### src/rtl/vedic_div_pkg.sv
// vedic_div_pkg: shared widths and FSM state encoding for the 8-by-4 restoring divider
package vedic_div_pkg;
    localparam int DIV_DW  = 8;
    localparam int DIV_VW  = 4;
    localparam int STEP_CW = $clog2(DIV_DW);

    typedef enum logic [1:0] {
        IDLE,
        RUN,
        DONE
    } div_state_t;
endpackage

### src/rtl/div_step.sv
// div_step: one combinational restoring-division step (shift in a dividend bit, trial-subtract, keep or restore)
module div_step #(
    parameter int VW = 4
) (
    input  logic [VW-1:0] i_rem,
    input  logic          i_bit,
    input  logic [VW-1:0] i_div,
    output logic [VW-1:0] o_rem,
    output logic          o_q
);
    logic [VW:0]   w_sh;
    logic [VW-1:0] w_diff;

    // A successful trial leaves a result below the divisor, so the low VW bits of the difference are exact
    always_comb begin
        w_sh   = {i_rem, i_bit};
        w_diff = w_sh[VW-1:0] - i_div;
        o_q    = w_sh >= {1'b0, i_div};
        o_rem  = o_q ? w_diff : w_sh[VW-1:0];
    end
endmodule

### src/rtl/vedic_8by4_divider.sv
// vedic_8by4_divider: sequential restoring divider, one quotient bit per clock; macro DIV_ZERO_DETECT_EN enables the 1-cycle divide-by-zero shortcut
module vedic_8by4_divider
    import vedic_div_pkg::*;
#(
    parameter int DW = DIV_DW,
    parameter int VW = DIV_VW
) (
    input  logic          clk,
    input  logic          rst,
    input  logic          i_start,
    input  logic [DW-1:0] i_dividend,
    input  logic [VW-1:0] i_divisor,
    output logic          o_busy,
    output logic          o_done,
    output logic [DW-1:0] o_quotient,
    output logic [VW-1:0] o_remainder,
    output logic          o_div_zero
);
    div_state_t         r_state;
    logic [STEP_CW-1:0] r_cnt;
    logic [DW-1:0]      r_dvd;
    logic [VW-1:0]      r_dvs;
    logic [VW-1:0]      r_rem;
    logic               r_busy;
    logic               r_done;
    logic [DW-1:0]      r_quo;
    logic [VW-1:0]      r_rmd;
    logic [VW-1:0]      w_rem;
    logic               w_q;

    div_step #(.VW(VW)) u_step (
        .i_rem (r_rem),
        .i_bit (r_dvd[DW-1]),
        .i_div (r_dvs),
        .o_rem (w_rem),
        .o_q   (w_q)
    );

`ifdef DIV_ZERO_DETECT_EN
    logic r_dz;

    // Divide-by-zero flag tracks the most recent result only
    always_ff @(posedge clk or posedge rst) begin
        if (rst)
            r_dz <= 1'b0;
        else if (r_state != RUN && i_start)
            r_dz <= (i_divisor == '0) ? 1'b1 : r_dz;
        else if (r_state == RUN && r_cnt == STEP_CW'(DW-1))
            r_dz <= 1'b0;
    end

    assign o_div_zero = r_dz;
`else
    assign o_div_zero = 1'b0;
`endif

    // Control FSM and datapath: r_dvd shifts dividend bits out the top while quotient bits enter the bottom
    always_ff @(posedge clk or posedge rst) begin
        if (rst) begin
            r_state <= IDLE;
            r_cnt   <= '0;
            r_dvd   <= '0;
            r_dvs   <= '0;
            r_rem   <= '0;
            r_busy  <= 1'b0;
            r_done  <= 1'b0;
            r_quo   <= '0;
            r_rmd   <= '0;
        end else begin
            r_done <= 1'b0;
            case (r_state)
                IDLE, DONE: begin
                    if (i_start) begin
                        r_dvd <= i_dividend;
                        r_dvs <= i_divisor;
                        r_rem <= '0;
                        r_cnt <= '0;
`ifdef DIV_ZERO_DETECT_EN
                        if (i_divisor == '0) begin
                            r_state <= DONE;
                            r_done  <= 1'b1;
                            r_quo   <= '1;
                            r_rmd   <= i_dividend[VW-1:0];
                        end else begin
                            r_state <= RUN;
                            r_busy  <= 1'b1;
                        end
`else
                        r_state <= RUN;
                        r_busy  <= 1'b1;
`endif
                    end else begin
                        r_state <= IDLE;
                    end
                end
                RUN: begin
                    r_dvd <= {r_dvd[DW-2:0], w_q};
                    r_rem <= w_rem;
                    r_cnt <= r_cnt + 1'b1;
                    if (r_cnt == STEP_CW'(DW-1)) begin
                        r_state <= DONE;
                        r_busy  <= 1'b0;
                        r_done  <= 1'b1;
                        r_quo   <= {r_dvd[DW-2:0], w_q};
                        r_rmd   <= w_rem;
                    end
                end
                default: r_state <= IDLE;
            endcase
        end
    end

    assign o_busy      = r_busy;
    assign o_done      = r_done;
    assign o_quotient  = r_quo;
    assign o_remainder = r_rmd;
endmodule

### config.mk
export PLATFORM = ihp-sg13g2
export DESIGN_NAME = vedic_8by4_divider
export DESIGN_NICKNAME = d
export VERILOG_FILES = /design/src/rtl/vedic_div_pkg.sv /design/src/rtl/div_step.sv /design/src/rtl/vedic_8by4_divider.sv
export SDC_FILE = /design/constraint.sdc
export NUM_CORES = 1
export LEC_CHECK = 0
export BUFFER_PORTS_ARGS = -buffer_cell sg13g2_buf_2
export CORE_MARGIN = 22
export CORE_UTILIZATION = 55
export DETAILED_ROUTE_END_ITERATION = 8
export PLACE_DENSITY_LB_ADDON = 0.05
export SETUP_SLACK_MARGIN = 0.5
export SLEW_MARGIN = 20
export SYNTH_ARGS = -nofsm -noshare
export SYNTH_HDL_FRONTEND = slang
export SYNTH_HIERARCHICAL = 1
export SYNTH_SLANG_ARGS = --single-unit
### constraint.sdc
create_clock -name clk -period 1.6 [get_ports clk]
set_clock_uncertainty 0.1 [all_clocks]
set_input_delay 0 -clock clk [delete_from_list [all_inputs] [get_ports clk]]
set_output_delay 0 -clock clk [all_outputs]
set_load 0.01 [all_outputs]
### ihp-sg13g2_excerpts/config.mk
# Excerpt of ihp-sg13g2/config.mk
# The design's config.mk overrides what is set with ?=.
export DONT_USE_CELLS += \
sg13g2_lgcp_1 \
sg13g2_sighold \
sg13g2_slgcp_1 \
sg13g2_dfrbp_2
export MIN_ROUTING_LAYER    ?= Metal2
export MAX_ROUTING_LAYER    ?= Metal5
### ihp-sg13g2_excerpts/tech.lef
# Excerpt of ihp-sg13g2/lef/sg13g2_tech.lef
LAYER Metal1
  TYPE ROUTING ;
  DIRECTION HORIZONTAL ;
  PITCH 0.42 ;
  WIDTH 0.16 ;
END Metal1
LAYER Metal2
  TYPE ROUTING ;
  DIRECTION VERTICAL ;
  PITCH 0.48 ;
  WIDTH 0.20 ;
END Metal2
LAYER Metal3
  TYPE ROUTING ;
  DIRECTION HORIZONTAL ;
  PITCH 0.42 ;
  WIDTH 0.20 ;
END Metal3
LAYER Metal4
  TYPE ROUTING ;
  DIRECTION VERTICAL ;
  PITCH 0.48 ;
  WIDTH 0.20 ;
END Metal4
LAYER Metal5
  TYPE ROUTING ;
  DIRECTION HORIZONTAL ;
  PITCH 0.42 ;
  WIDTH 0.20 ;
END Metal5
# Excerpt of ihp-sg13g2/lef/sg13g2_stdcell.lef
SITE CoreSite
  CLASS CORE ;
  SIZE 0.48 BY 3.78 ;
END CoreSite
### ihp-sg13g2_excerpts/setRC.tcl
# Excerpt of ihp-sg13g2/setRC.tcl
# kohm/um and pF/um, for estimates until the routed wires are extracted.
set_layer_rc -layer Metal2 -resistance 2.53519E-03 -capacitance 1.69121E-04
set_layer_rc -layer Metal3 -resistance 1.54329E-03 -capacitance 1.82832E-04
set_layer_rc -layer Metal4 -resistance 6.31424E-04 -capacitance 1.66454E-04
set_layer_rc -layer Metal5 -resistance 6.84051E-04 -capacitance 8.57431E-05
set_wire_rc -signal -resistance 2.07259E-03 -capacitance 1.73072E-04
set_wire_rc -clock -resistance 2.48603E-03 -capacitance 1.44812E-04
### ihp-sg13g2_excerpts/cells.lib
/* Excerpt of the cell library that the flow read, with its values unchanged. Cells: for some kinds
   of gate, the type with the most instances after synthesis (run 1). Some cells of the worst setup
   path after synthesis (run 1) are included. Some of that path's arcs have their delay table, in
   full. Of an arc's conditions, only those that set its delay on the path are kept. The other
   tables are samples, cut to their first index points. Other cells, attributes and tables are
   omitted. */
/* ihp-sg13g2/lib/sg13g2_stdcell_typ_1p20V_25C.lib */
library (sg13g2_stdcell_typ_1p20V_25C) {
  delay_model : table_lookup;
  capacitive_load_unit (1,pf);
  leakage_power_unit : "1pW";
  time_unit : "1ns";
  voltage_unit : "1V";
  nom_temperature : 25;
  nom_voltage : 1.2;
  operating_conditions (sg13g2_stdcell_typ_1p20V_25C) {
    process : 1;
    temperature : 25;
    voltage : 1.2;
  }
  power_lut_template (POWER_7x7ds1) {
    variable_1 : input_transition_time;
    variable_2 : total_output_net_capacitance;
  }
  lu_table_template (TIMING_DELAY_7x7ds1) {
    variable_1 : input_net_transition;
    variable_2 : total_output_net_capacitance;
  }
  power_lut_template (passive_POWER_7x1ds1) {
    variable_1 : input_transition_time;
  }
  cell (sg13g2_dfrbpq_1) {
    area : 48.9888;
    cell_leakage_power : 510.516;
    pin (Q) {
      direction : "output";
      function : "IQ";
      max_capacitance : 0.3;
    }
    pin (CLK) {
      direction : "input";
      capacitance : 0.00276968;
      rise_capacitance : 0.00296935;
      fall_capacitance : 0.00253673;
      internal_power () {
        rise_power (passive_POWER_7x1ds1) {
          index_1 ("0.0186, 0.0966");
          values ( \
            "0.0110468, 0.0106605" \
          );
        }
      }
    }
    pin (D) {
      direction : "input";
      capacitance : 0.00141962;
      rise_capacitance : 0.00140953;
      fall_capacitance : 0.00142972;
    }
    pin (RESET_B) {
      direction : "input";
      capacitance : 0.00508666;
      rise_capacitance : 0.00509659;
      fall_capacitance : 0.00507838;
    }
    ff (IQ,IQN) {
      clear : "RESET_B'";
      clocked_on : "CLK";
      next_state : "D";
    }
  }
  cell (sg13g2_inv_1) {
    area : 5.4432;
    cell_leakage_power : 63.0032;
    pin (Y) {
      direction : "output";
      function : "!(A)";
      max_capacitance : 0.3;
    }
    pin (A) {
      direction : "input";
      capacitance : 0.00286745;
      rise_capacitance : 0.0029192;
      fall_capacitance : 0.00281571;
    }
  }
  cell (sg13g2_mux2_1) {
    area : 18.144;
    cell_leakage_power : 246.339;
    pin (X) {
      direction : "output";
      function : "(!S*A0)+(S*A1)";
      max_capacitance : 0.3;
      internal_power () {
        related_pin : "S";
        rise_power (POWER_7x7ds1) {
          index_1 ("0.0186, 0.0966");
          index_2 ("0.001, 0.0234, 0.039");
          values ( \
            "0.00907677, 0.00945737, 0.00948487", \
            "0.00898543, 0.00934673, 0.00940513" \
          );
        }
      }
    }
    pin (A0) {
      direction : "input";
      capacitance : 0.00278055;
      rise_capacitance : 0.00282301;
      fall_capacitance : 0.00273808;
    }
    pin (A1) {
      direction : "input";
      capacitance : 0.00288461;
      rise_capacitance : 0.0029269;
      fall_capacitance : 0.00284232;
    }
    pin (S) {
      direction : "input";
      capacitance : 0.00505031;
      rise_capacitance : 0.00509659;
      fall_capacitance : 0.00500403;
    }
  }
  cell (sg13g2_o21ai_1) {
    area : 9.072;
    cell_leakage_power : 126.64;
    pin (Y) {
      direction : "output";
      function : "!((A1+A2)*B1)";
      max_capacitance : 0.3;
      timing () {
        related_pin : "A1";
        timing_sense : negative_unate;
        timing_type : combinational;
        cell_fall (TIMING_DELAY_7x7ds1) {
          index_1 ("0.0186, 0.0966, 0.174, 0.3294, 0.6408, 1.263, 2.5074");
          index_2 ("0.001, 0.0234, 0.039, 0.0648, 0.108, 0.18, 0.3");
          values ( \
            "0.0463427, 0.141384, 0.206096, 0.312835, 0.491527, 0.788969, 1.28459", \
            "0.0732122, 0.176555, 0.241735, 0.348663, 0.527427, 0.824863, 1.32033", \
            "0.089886, 0.206298, 0.274053, 0.382101, 0.560917, 0.858647, 1.35448", \
            "0.11147, 0.254549, 0.329951, 0.444608, 0.626838, 0.925009, 1.42063", \
            "0.137592, 0.328458, 0.419869, 0.550991, 0.749079, 1.05726, 1.55546", \
            "0.166737, 0.433131, 0.552685, 0.716619, 0.949946, 1.29328, 1.81636", \
            "0.199399, 0.565233, 0.732938, 0.954609, 1.25187, 1.66783, 2.264" \
          );
        }
      }
    }
    pin (A1) {
      direction : "input";
      capacitance : 0.00337155;
      rise_capacitance : 0.00346418;
      fall_capacitance : 0.00327892;
    }
    pin (A2) {
      direction : "input";
      capacitance : 0.0033406;
      rise_capacitance : 0.00352754;
      fall_capacitance : 0.00315366;
    }
    pin (B1) {
      direction : "input";
      capacitance : 0.00320963;
      rise_capacitance : 0.00329962;
      fall_capacitance : 0.00311964;
    }
  }
  cell (sg13g2_xor2_1) {
    area : 14.5152;
    pin (X) {
      direction : "output";
      function : "(A^B)";
      max_capacitance : 0.3;
      timing () {
        related_pin : "B";
        timing_sense : positive_unate;
        timing_type : combinational;
        when : "!A";
        cell_rise (TIMING_DELAY_7x7ds1) {
          index_1 ("0.0186, 0.0966, 0.174, 0.3294, 0.6408, 1.263, 2.5074");
          index_2 ("0.001, 0.0234, 0.039, 0.0648, 0.108, 0.18, 0.3");
          values ( \
            "0.0748588, 0.203347, 0.292217, 0.440351, 0.688996, 1.10486, 1.79748", \
            "0.106176, 0.236836, 0.326459, 0.474968, 0.723575, 1.1395, 1.83238", \
            "0.127468, 0.258204, 0.347816, 0.496313, 0.745252, 1.16054, 1.85355", \
            "0.158904, 0.289961, 0.379787, 0.528071, 0.776976, 1.1926, 1.8856", \
            "0.203132, 0.33678, 0.426962, 0.574869, 0.823816, 1.23898, 1.93141", \
            "0.26273, 0.40308, 0.493507, 0.641577, 0.890709, 1.30495, 1.99694", \
            "0.338786, 0.497061, 0.586137, 0.734581, 0.983348, 1.39776, 2.08997" \
          );
        }
      }
    }
    pin (A) {
      direction : "input";
      capacitance : 0.00574527;
      rise_capacitance : 0.00581365;
      fall_capacitance : 0.00567688;
    }
    pin (B) {
      direction : "input";
      capacitance : 0.00513561;
      rise_capacitance : 0.00521677;
      fall_capacitance : 0.00505445;
    }
  }
}
* The excerpt's cells in the synthesized netlist (run 1)
** Instances and area
- dfrbpq_1 :: number 35, area of all instances 1714.6 um^2
- o21ai_1 :: number 16, area of all instances 145.2 um^2
- inv_1 :: number 15, area of all instances 81.6 um^2
- mux2_1 :: number 13, area of all instances 235.9 um^2
- xor2_1 :: number 2, area of all instances 29.0 um^2
- types not in the excerpt (20) :: number 70, area of all instances 738.1 um^2
- total :: number 151, area of all instances 2944.4 um^2

* Cell delays on the worst setup path before layout (run 1)
OpenSTA, ideal clock, no wires.
** Launch
- Path kind :: register to register
- Launch clock arrival :: 0.0000 ns
** Arcs
- dfrbpq_1 :: arc CLK to Q, edges rise to rise, slew at the input 0.0000 ns, fanout 3, load 0.0078 pF, cell delay 0.1672 ns
- nor2b_2 :: arc B_N to Y, edges rise to rise, slew at the input 0.0433 ns, fanout 4, load 0.0146 pF, cell delay 0.1310 ns
- o21ai_1 :: arc A1 to Y, edges rise to fall, slew at the input 0.0822 ns, fanout 2, load 0.0111 pF, cell delay 0.1140 ns
- a21oi_2 :: arc A2 to Y, edges fall to rise, slew at the input 0.0878 ns, fanout 3, load 0.0133 pF, cell delay 0.1129 ns
- xor2_1 :: arc B to X, edges rise to rise, slew at the input 0.0851 ns, fanout 1, load 0.0051 pF, cell delay 0.1254 ns
- mux2_1 :: arc S to X, edges rise to fall, slew at the input 0.0736 ns, fanout 2, load 0.0057 pF, cell delay 0.1760 ns
- mux2_1 :: arc A1 to X, edges fall to fall, slew at the input 0.0434 ns, fanout 1, load 0.0014 pF, cell delay 0.1085 ns
** At the end point
- Arrival time :: 0.9349 ns
- Required time :: 1.3782 ns
- Setup slack :: 0.4433 ns

==> impl_metrics.json, run 1 <==
{
  "run_status": "complete, no violations",
  "groute.layer.metal2.usage_pct": 15.37,
  "regToRegStartpoint": "r_dvs[1]",
  "floorplan.rows": 19,
  "layout-drive-gt1-share_pct": 27.48,
  "tritoncts": "built",
  "grt_setup_unrepaired": "yes",
  "num-nets-final": 234,
  "synth.yosys.seq_area_share_pct": 58.23,
  "grt-busiest-layer": "Metal2",
  "r2r_end": "o_remainder[2]",
  "synth_cell_type_count": 25,
  "ys.flop_type": "dfrbpq_1",
  "finalWeightedCongestion": 0.4798,
  "first_global_vias": 1333,
  "cp_data_arrival_time_ns": 1.22,
  "timing.reg2reg.setup_slack_ns": 0.38,
  "synth_cells": 151,
  "worst_slew_margin_pct": 90.90,
  "r2r.worst_path.cells": 7,
  "cts.reportedPaths.clkPinSlew_ns": 0.04,
  "routed_wirelength_um": 5252,
  "area.growth.synth_to_final_pct": 26.06,
  "tap_cells": 0,
  "chipHeight_um": 117.2,
  "power.static_leakage_nw": 119.5,
  "design.die.area_um2": 13730,
  "finalSetupTns_ns": 0,
  "post-route-drc-count": 0,
  "worst_path_largest_cell_delay_ns": 0.20,
  "gr-usage-metal3_pct": 8.119,
  "yosys.area_share.xor_xnor_pct": 1.972,
  "initial_utilization_pct": 56.20,
  "fp.dieW_um": 117.2,
  "hold_viol_final": 0,
  "p_per_area_nw_per_um2": 991.2,
  "diodes": 0,
  "finalCoreUtilization_pct": 70.84,
  "critPathCaptureType": "register",
  "route.antenna.remaining_nets": 0,
  "crit_path_top_cell_by_count": "nor2b_2",
  "timing.critical_path.cells": "nor2b_2, o21ai_1, buf_1, xnor2_1, nor2b_2, a21oi_2, mux2_1",
  "hold_class": "reg2reg",
  "cp_slowest_cell": "dfrbpq_2",
  "floorplan.core_area_um2": 5240,
  "syn_nets": 166,
  "ctsRootBufferMaster": "buf_4",
  "antenna_violations_before_repair": 0,
  "hold_path_startpoint": "o_busy",
  "final_number_of_setup_violating_endpoints": 0,
  "post_drt_wl_per_cell_um": 23.66,
  "timing.critical_path.from_type": "register",
  "post_synth_and_or_nand_nor_area_fraction_pct": 10.85,
  "cts_sinks": 35,
  "max_cap_violations": 0,
  "placedInstanceArea_um2": 3211,
  "worstSetupPathType": "reg2reg",
  "synth.area.mux_share_pct": 12.08,
  "cts_buffers": 9,
  "synthesis.area_um2": 2945,
  "achievable-frequency_mhz": 819.8,
  "metal4_usage_pct": 0,
  "drt_first_iter_violations": 62,
  "depth_of_the_cts_h_tree": 3,
  "drv_slew": 0,
  "path_max_fanout": 4,
  "postSynthRegisterBits": 35,
  "tightestPinTransition_ns": 0.2282,
  "global_route.overflow_total": 0,
  "timing.final.crit_share_pct": 76.24,
  "hold_path_depth": 2,
  "synth_top_cell_by_area": "dfrbpq_1",
  "dp_hpwl_um": 3702,
  "grt_pass1_wl_um": 8460,
  "clk-insertion-delay-late_ns": 0.22,
  "synth_compound_gate_area_share_pct": 11.39,
  "vias": 1279,
  "dominant_combinational_cell_family_by_area_after_synthesis": "multiplexers",
  "synth_top_cells_by_area": "dfrbpq_1, mux2_1, o21ai_1",
  "clk_path_buf_depth": 2,
  "floorplan.io_pins": 30,
  "grt_start_max_net_pins": 9,
  "worst_ep_required_time_ns": 1.60,
  "final_cell_area_um2": 3712,
  "min_to": "o_busy",
  "syn-mean-instance-area_um2": 19.50,
  "buffer_ports.inserted": 28,
  "global_route.usage.total_pct": 5.636,
  "vdd_ir_drop_max_mv": 5.699,
  "post-synth-top-area-fraction_pct": 58.23,
  "ys.warnings.count": 4,
  "layout_min_cycle_time_ns": 1.220,
  "drt_pre_antenna_iters": 4,
  "post_drt_via_cell_ratio": 5.761,
  "number_of_max_fanout_violations_in_the_final_report": 0
}
[Yosys cell counts, types with 2 or more instances]
cell type and instances:
dfrbpq_1 35, o21ai_1 16, inv_1 15, mux2_1 13
a22oi_1 10, nand2_1 8, nand2b_1 8, nor2b_1 8
a21oi_1 6, mux2_2 6, nor2_1 5, buf_2 3
nand3_1 3, or2_1 2, xnor2_1 2, xor2_1 2
[kinds of logic after synthesis]
| logic type | Yosys count |
|---|---|
| and+or+nand+nor | 37 |
| DFF | 35 |
| AOI/OAI and AO/OA | 34 |
| buffers and inverters | 21 |
| muxes | 19 |
| xor gates and xnor gates | 4 |
| other | 1 |
[metrics by stage]
| stage | setup WS, ns | hold slack [ns] | std cells | total power [W] |
|---|---|---|---|---|
| after floorplan | 0.4642 | 0.02919 | 151 | 0.002808 |
| after global placement | 0.3961 | 0.08787 | 184 | 0.003102 |
| after detailed placement | 0.3670 | 0.09302 | 184 | 0.003130 |
| after CTS | 0.4165 | 0.1932 | 219 | 0.003665 |
| after global routing | 0.3482 | 0.2222 | 222 | 0.003891 |
| final | 0.3802 | 0.1909 | 222 | 0.003680 |
[power by group]
group	switching (W)	internal, W
logic	0.000614	0.000674
registers	0.000194	0.00178
clock network	0.000204	0.000215
[per-layer routing]
layer | part of all wire [%] | routed length, um
Metal4 | 1.6 | 86
Metal2 | 59 | 3082
Metal3 | 40 | 2084
Metal5 | 0 | 0
[critical path: cells and delay by family, from the launching register on]
kind | cells | cell delay (ns)
xor+xnor | 1 | 0.12
buf+inv | 1 | 0.11
compound gates | 2 | 0.22
simple gates | 2 | 0.23
flops | 1 | 0.20
mux | 1 | 0.12
[layout make-up]
type                    instances  area, um^2
inverters                      15       81.65
tie cells                       1       7.258
multi-input cells              94        1096
fillers                       250        1528
clock inverters                 5       27.22
repair buffers                 63       649.6
flip-flops and latches         35        1720
clock buffers                   9       130.6
[what timing repair did]
| item | in CTS | in global routing |
|---|---|---|
| hold buffers | 14 | 0 |
| pin swaps | 5 | 5 |
| gates resized for setup | 8 | 5 |
| setup endpoints to repair | 21 | 22 |
| hold endpoints to repair | 15 | 0 |
| setup buffers | 7 | 3 |
[how the worst max path moves through the flow]
| stage | startpoint | to | depth (start not counted) |
|---|---|---|---|
| after global placement | r_dvs[0] | o_remainder[3] | 6 |
| after floorplan | r_dvs[0] | o_remainder[3] | 6 |
| after CTS | r_dvs[0] | o_remainder[0] | 6 |
| after global routing | r_dvs[1] | o_remainder[2] | 7 |
| final | r_dvs[1] | o_remainder[2] | 7 |
| after detailed placement | r_dvs[0] | o_remainder[0] | 6 |
[registers in the layout, indices dropped and copies added, names as in the netlist]
name / cells
r_rem: 4
r_cnt: 3
r_dvs: 4
r_state: 2
o_done: 1
o_busy: 1
r_dvd: 8
o_remainder: 4
o_quotient: 8
[cells in the final DEF, fill, tap and decap left out, drive strengths merged]
cell / synthesis / routed
a21o: 1 / 1
nand2b: 8 / 8
or2: 2 / 2
xnor2: 2 / 2
xor2: 2 / 2
o21ai: 16 / 16
a21oi: 7 / 7
dfrbpq: 35 / 35
nand4: 1 / 1
nand2: 8 / 8
a22oi: 10 / 10
tielo: 1 / 1
nor2b: 9 / 9
buf: 6 / 58
nor2: 6 / 6
inv: 15 / 20
nand3: 3 / 3
dlygate4sd3: 0 / 14
mux2: 19 / 19
Note: power is estimated with default switching activity, not from simulation.
==> run 2, diff against run 1 <==
clock period = 1.15 ns   (was 1.6 ns; I/O delays follow)
==> impl_metrics.json, run 2 (same netlist as run 1, synthesis figures left out) <==
{
  "worst_path_largest_cell_delay_ns": 0.19,
  "clk_path_buf_depth": 2,
  "cts.reportedPaths.clkPinSlew_ns": 0.05,
  "grt_pass1_wl_um": 9021,
  "cts_buffers": 9,
  "drt-metal2-wl_um": 3604,
  "cp_data_arrival_time_ns": 1.21,
  "final.setup.worst_slack_ns": -0.06132,
  "fin_hold_ws_ns": -0.1036,
  "worstSetupPathType": "reg2reg",
  "timing.critical_path.cells": "nor2b_1, o21ai_1, a21oi_2, mux2_2, nand4_1, mux2_1",
  "cts_sinks": 35,
  "area.growth.synth_to_final_pct": 39.25,
  "design.die.area_um2": 13730,
  "initial_utilization_pct": 56.20,
  "timing.reg2reg.setup_slack_ns": -0.06,
  "ctsRootBufferMaster": "buf_4",
  "cp_slowest_cell": "dfrbpq_2",
  "floorplan.io_pins": 30,
  "hold_class": "in2reg",
  "num-nets-final": 252,
  "grt_start_max_net_pins": 9,
  "sequential_cell_area_um2": 1729,
  "mostFrequentLayoutCell": "buf_2",
  "chipHeight_um": 117.2,
  "layout_min_cycle_time_ns": 1.211,
  "worst_ep_required_time_ns": 1.15,
  "routed_wirelength_um": 6270,
  "drt_first_iter_violations": 129,
  "final_number_of_setup_violating_endpoints": 6,
  "drv_slew": 0,
  "tightestPinTransition_ns": 0.2472,
  "hold_viol_final": 3,
  "failed_checks": "negative hold slack, negative setup slack",
  "worst_slew_margin_pct": 90.14,
  "antenna_violations_before_repair": 0,
  "floorplan.core_area_um2": 5240,
  "fp.dieW_um": 117.2,
  "run_status": "complete, but fails checks",
  "place_inst": 192,
  "dp_hpwl_um": 3924,
  "grt_setup_unrepaired": "yes",
  "post-route-drc-count": 0,
  "layout-drive-gt1-share_pct": 35.12,
  "post_drt_wl_per_cell_um": 25.91,
  "layout.cells.most_common_list": "buf_2, dfrbpq_1, buf_1",
  "critPathCaptureType": "register",
  "global_route.overflow_total": 0,
  "global_route.usage.total_pct": 6.106,
  "multi_input_comb_area_um2": 1127,
  "route.antenna.remaining_nets": 0,
  "vias": 1421,
  "p_per_area_nw_per_um2": 1419,
  "metal4_length_um": 346,
  "achievable-frequency_mhz": 825.5,
  "finalPower_w": 0.005820,
  "post_drt_via_cell_ratio": 5.872,
  "vdd_ir_drop_max_mv": 9.647,
  "floorplan.rows": 19,
  "tritoncts": "built",
  "wl_metal3_um": 2320,
  "max_cap_violations": 0,
  "buffer_ports.inserted": 28,
  "timing.critical_path.from_type": "register",
  "power.static_leakage_nw": 110.2,
  "finalWeightedCongestion": 0.5013,
  "depth_of_the_cts_h_tree": 3,
  "stdcell_count": 242,
  "clk-insertion-delay-late_ns": 0.22,
  "first_global_vias": 1421,
  "drt_pre_antenna_iters": 4,
  "path_max_fanout": 3,
  "diodes": 0,
  "tap_cells": 0,
  "number_of_max_fanout_violations_in_the_final_report": 0,
  "post_cts_hold_buffers": 13,
  "num-fill-cells": 197,
  "timing.final.crit_share_pct": 105.3
}
[run 2: cell count changes in the layout (fill, tap and decap cells not counted), moves of 3 or more]
cell,previous run,this run
a21oi_1,5,2
a21oi_2,2,5
dfrbpq_2,3,8
buf_1,16,25
buf_8,0,8
dfrbpq_1,32,27
[run 2: routing by layer]
metal | track usage (%) | share of wire [%]
Metal5 | 0 | 0
Metal4 | 0 | 5.5
Metal3 | 9.079 | 37
Metal2 | 16.28 | 57
[run 2: critical path: cells and delay by family (launching register included)]
kind               cells  cell delay (ns)
AOI/OAI and AO/OA      2             0.24
DFF                    1             0.19
muxes                  2             0.32
and+or+nand+nor        2             0.23
[run 2: area by class of cell]
cell class	count	share of cell area [%]
multi-input combinational	94	27.48
inverter	15	2.035
clock inverter	5	0.6637
timing repair buffer	81	23.94
tie	1	0.1770
clock buffer	11	3.540
sequential	35	42.17
[run 2: metrics by stage]
step / utilization, % / setup TNS [ns] / worst slack, ns / hold slack, ns / area (um^2)
2_1_floorplan: - / 0 / 0.01415 / 0.02912 / 3023
3_3_place_gp: 63.16 / 0 / 0.01703 / 0.08819 / 3309
3_5_place_dp: 63.16 / -0.1018 / -0.04880 / 0.09396 / 3309
4_1_cts: 74.10 / -0.09003 / -0.05295 / -0.07945 / 3883
5_1_grt: 78.25 / -0.7868 / -0.1152 / -0.1141 / 4101
6_report: 78.25 / -0.1651 / -0.06132 / -0.1036 / 4101
[run 2: power by group]
part	switching (W)	internal, W
Sequential	0.000260	0.00249
Combinational	0.00109	0.00136
Clock	0.000302	0.000319
[run 2: what timing repair did]
| action | in CTS | in global routing |
|---|---|---|
| pin swaps | 5 | 8 |
| gates cloned | 0 | 0 |
| hold endpoints to repair | 16 | 3 |
| endpoints found under the setup margin | 35 | 35 |
| gates resized for setup | 18 | 19 |
| setup buffers | 8 | 13 |
[run 2: worst paths after layout]
check                            endpoint  startpoint  cells past startpoint
hold / removal                     o_busy     i_start                      3
setup reg to reg           o_remainder[0]    r_dvs[1]                      6
max in group asynchronous        r_dvd[4]         rst                      3
setup / recovery           o_remainder[0]    r_dvs[1]                      6
min in group asynchronous   o_quotient[4]         rst                      3
hold reg to reg                    o_busy      o_busy                      2
==> run 3, diff against run 2 <==
ABC_AREA = 1   (was not set)
SKIP_CTS_REPAIR_TIMING = 1   (was not set)
==> impl_metrics.json, run 3 <==
{
  "post_drt_via_cell_ratio": 5.429,
  "hold_viol_final": 1,
  "synth_cells": 193,
  "route.antenna.remaining_nets": 0,
  "depth_of_the_cts_h_tree": 3,
  "global_route.overflow_total": 0,
  "timing.critical_path.cells": "inv_2, nor2_2, o21ai_1, nand2_1, nand2_2, nand2_2, nand2_2, nand2_1, nand2_2, nand2_2, nand2_1, o21ai_1",
  "buffer_ports.inserted": 28,
  "synth_top_cells_by_area": "dfrbpq_1, nand2_1, nand3_1",
  "grt_setup_unrepaired": "yes",
  "ctsRootBufferMaster": "buf_4",
  "timing.final.crit_share_pct": 103.0,
  "synth_top_cells_by_count": "nand2_1, dfrbpq_1, inv_1, nand3_1, a21oi_1",
  "failed_checks": "negative hold slack, negative setup slack",
  "hold_class": "in2reg",
  "path_max_fanout": 8,
  "diodes": 0,
  "dp_hpwl_um": 4137,
  "chipHeight_um": 118.4,
  "antenna_violations_before_repair": 0,
  "cp_slowest_cell": "dfrbpq_2",
  "run_status": "complete, but fails checks",
  "timing.reg2reg.setup_slack_ns": -0.03,
  "vdd_ir_drop_max_mv": 16.87,
  "design.die.area_um2": 14020,
  "area.growth.synth_to_final_pct": 39.61,
  "worst_slew_margin_pct": 90.87,
  "yosysMostFrequentCell": "nand2_1",
  "tightestPinTransition_ns": 0.2289,
  "crit_buf_inv": 1,
  "drv_slew": 0,
  "initial_utilization_pct": 57.38,
  "fin_hold_ws_ns": -0.03270,
  "hold_path_depth": 4,
  "post-route-drc-count": 0,
  "power.static_leakage_nw": 102.5,
  "routed_wirelength_um": 6362,
  "tap_cells": 0,
  "syn-mean-instance-area_um2": 15.78,
  "cp_data_arrival_time_ns": 1.18,
  "post-synth-top-area-fraction_pct": 56.28,
  "regToRegStartpoint": "r_dvs[0]",
  "grt_start_max_net_pins": 9,
  "multi_input_comb_area_um2": 1257,
  "crit_path_top_cell_by_count": "nand2_2",
  "placedInstanceArea_um2": 3406,
  "syn_nets": 208,
  "worst_path_largest_cell_delay_ns": 0.20,
  "preCtsSetupSlack_ns": -0.001380,
  "floorplan.io_pins": 30,
  "synthesis.area_um2": 3046,
  "final.setup.worst_slack_ns": -0.03493,
  "first_global_vias": 1378,
  "layout_min_cycle_time_ns": 1.185,
  "r2r_end": "r_rem[0]",
  "synth.yosys.seq_area_share_pct": 56.28,
  "synth_cell_type_count": 19,
  "worstSetupPathType": "reg2reg",
  "tritoncts": "built",
  "layout-drive-gt1-share_pct": 39.79,
  "r2r.worst_path.cells": 12,
  "ys.flop_type": "dfrbpq_1",
  "clk-insertion-delay-late_ns": 0.23,
  "hold_path_startpoint": "i_start",
  "clk_path_buf_depth": 2,
  "post_drt_wl_per_cell_um": 22.01,
  "finalWeightedCongestion": 0.5205,
  "num-fill-cells": 215,
  "critPathTopFamily": "simple AND/OR/NAND/NOR gates",
  "finalPower_w": 0.005817,
  "final_cell_area_um2": 4253,
  "fp.dieW_um": 118.4,
  "vias": 1569,
  "timing.critical_path.from_type": "register",
  "max_cap_violations": 0,
  "final_number_of_setup_violating_endpoints": 5,
  "min_to": "r_state[0]",
  "finalCoreUtilization_pct": 80.11,
  "cts.reportedPaths.clkPinSlew_ns": 0.05,
  "floorplan.core_area_um2": 5309,
  "drt_pre_antenna_iters": 4,
  "global_route.usage.total_pct": 5.636,
  "number_of_max_fanout_violations_in_the_final_report": 0,
  "critPathLaunch": "r_dvs[0]",
  "worst_ep_required_time_ns": 1.14,
  "postSynthRegisterBits": 35,
  "cts_buffers": 9,
  "achievable-frequency_mhz": 843.9,
  "num-nets-final": 299,
  "layout.cells.most_common_list": "nand2_1, buf_1, buf_2",
  "p_per_area_nw_per_um2": 1368,
  "critPathCaptureType": "register",
  "grt_pass1_wl_um": 8532,
  "synth_top_cell_by_area": "dfrbpq_1",
  "cts_sinks": 35,
  "sequential_cell_area_um2": 1731,
  "ys.warnings.count": 4,
  "floorplan.rows": 19,
  "drt_first_iter_violations": 110
}
run 3: cell types whose count changed in the layout (fill, tap and decap cells not counted), sizes merged, moves of 4 or more:
cell    delta
nand2     +55
mux2      -19
nand3     +13
a22oi     -10
a21oi      +6
buf        +6
inv        +4
nand2b     -4
nor2       +4
o21ai      -4
run 3: cell type report:
class	instances	area share, %
clock inverter	5	0.6399
sequential	35	40.70
timing repair buffer	87	22.65
inverter	19	2.858
clock buffer	11	3.413
multi-input combinational	131	29.56
tie	1	0.1706
run 3: tightest hold or removal path: cells and delay by family:
family	cells	cell delay [ns]
AND/OR/NAND/NOR	1	0.06
AO/OA/AOI/OAI	1	0.05
buffers and inverters	2	0.15
run 3: worst max-delay path by stage:
stage	endpoint	slack, ns	depth (start not counted)
2_1_floorplan	o_remainder[2]	0.11	11
3_3_place_gp	o_remainder[2]	0.03	11
3_5_place_dp	r_rem[2]	-0.001	11
4_1_cts	r_rem[2]	-0.02	11
5_1_grt	o_remainder[0]	-0.11	12
6_report	r_rem[0]	-0.03	12
run 3: where the power goes:
part           internal (W)  switching (W)
Combinational       0.00120        0.00128
Clock              0.000319       0.000295
Sequential          0.00247       0.000251
run 3: cells by family (layout without fill, tap and decap cells):
logic type	after synthesis	in the layout	share of synthesized area [%]
other cells	1	1	0.2382
flops	35	35	56.28
simple gates	102	102	27.22
xor+xnor	4	4	1.906
compound gates	25	25	7.445
buf+inv	26	122	6.909
run 3: metrics by stage:
step	hold WS [ns]	cells	TNS [ns]
6_report	-0.03270	289	-0.08380
5_1_grt	-0.03850	289	-0.7176
4_1_cts	-0.1565	248	-0.03398
3_5_place_dp	0.08156	232	-0.001380
3_3_place_gp	0.07432	232	0
2_1_floorplan	0.009962	193	0
run 3: metal layers:
layer | global-route usage, % | wire, um | share of wire [%] | up-vias
Metal4 | 0 | 351 | 5.5 | 0
Metal2 | 15.88 | 3618 | 57 | 690
Metal1 | - | - | - | 819
Metal3 | 7.718 | 2392 | 38 | 60
Metal5 | 0 | 0 | 0 | -
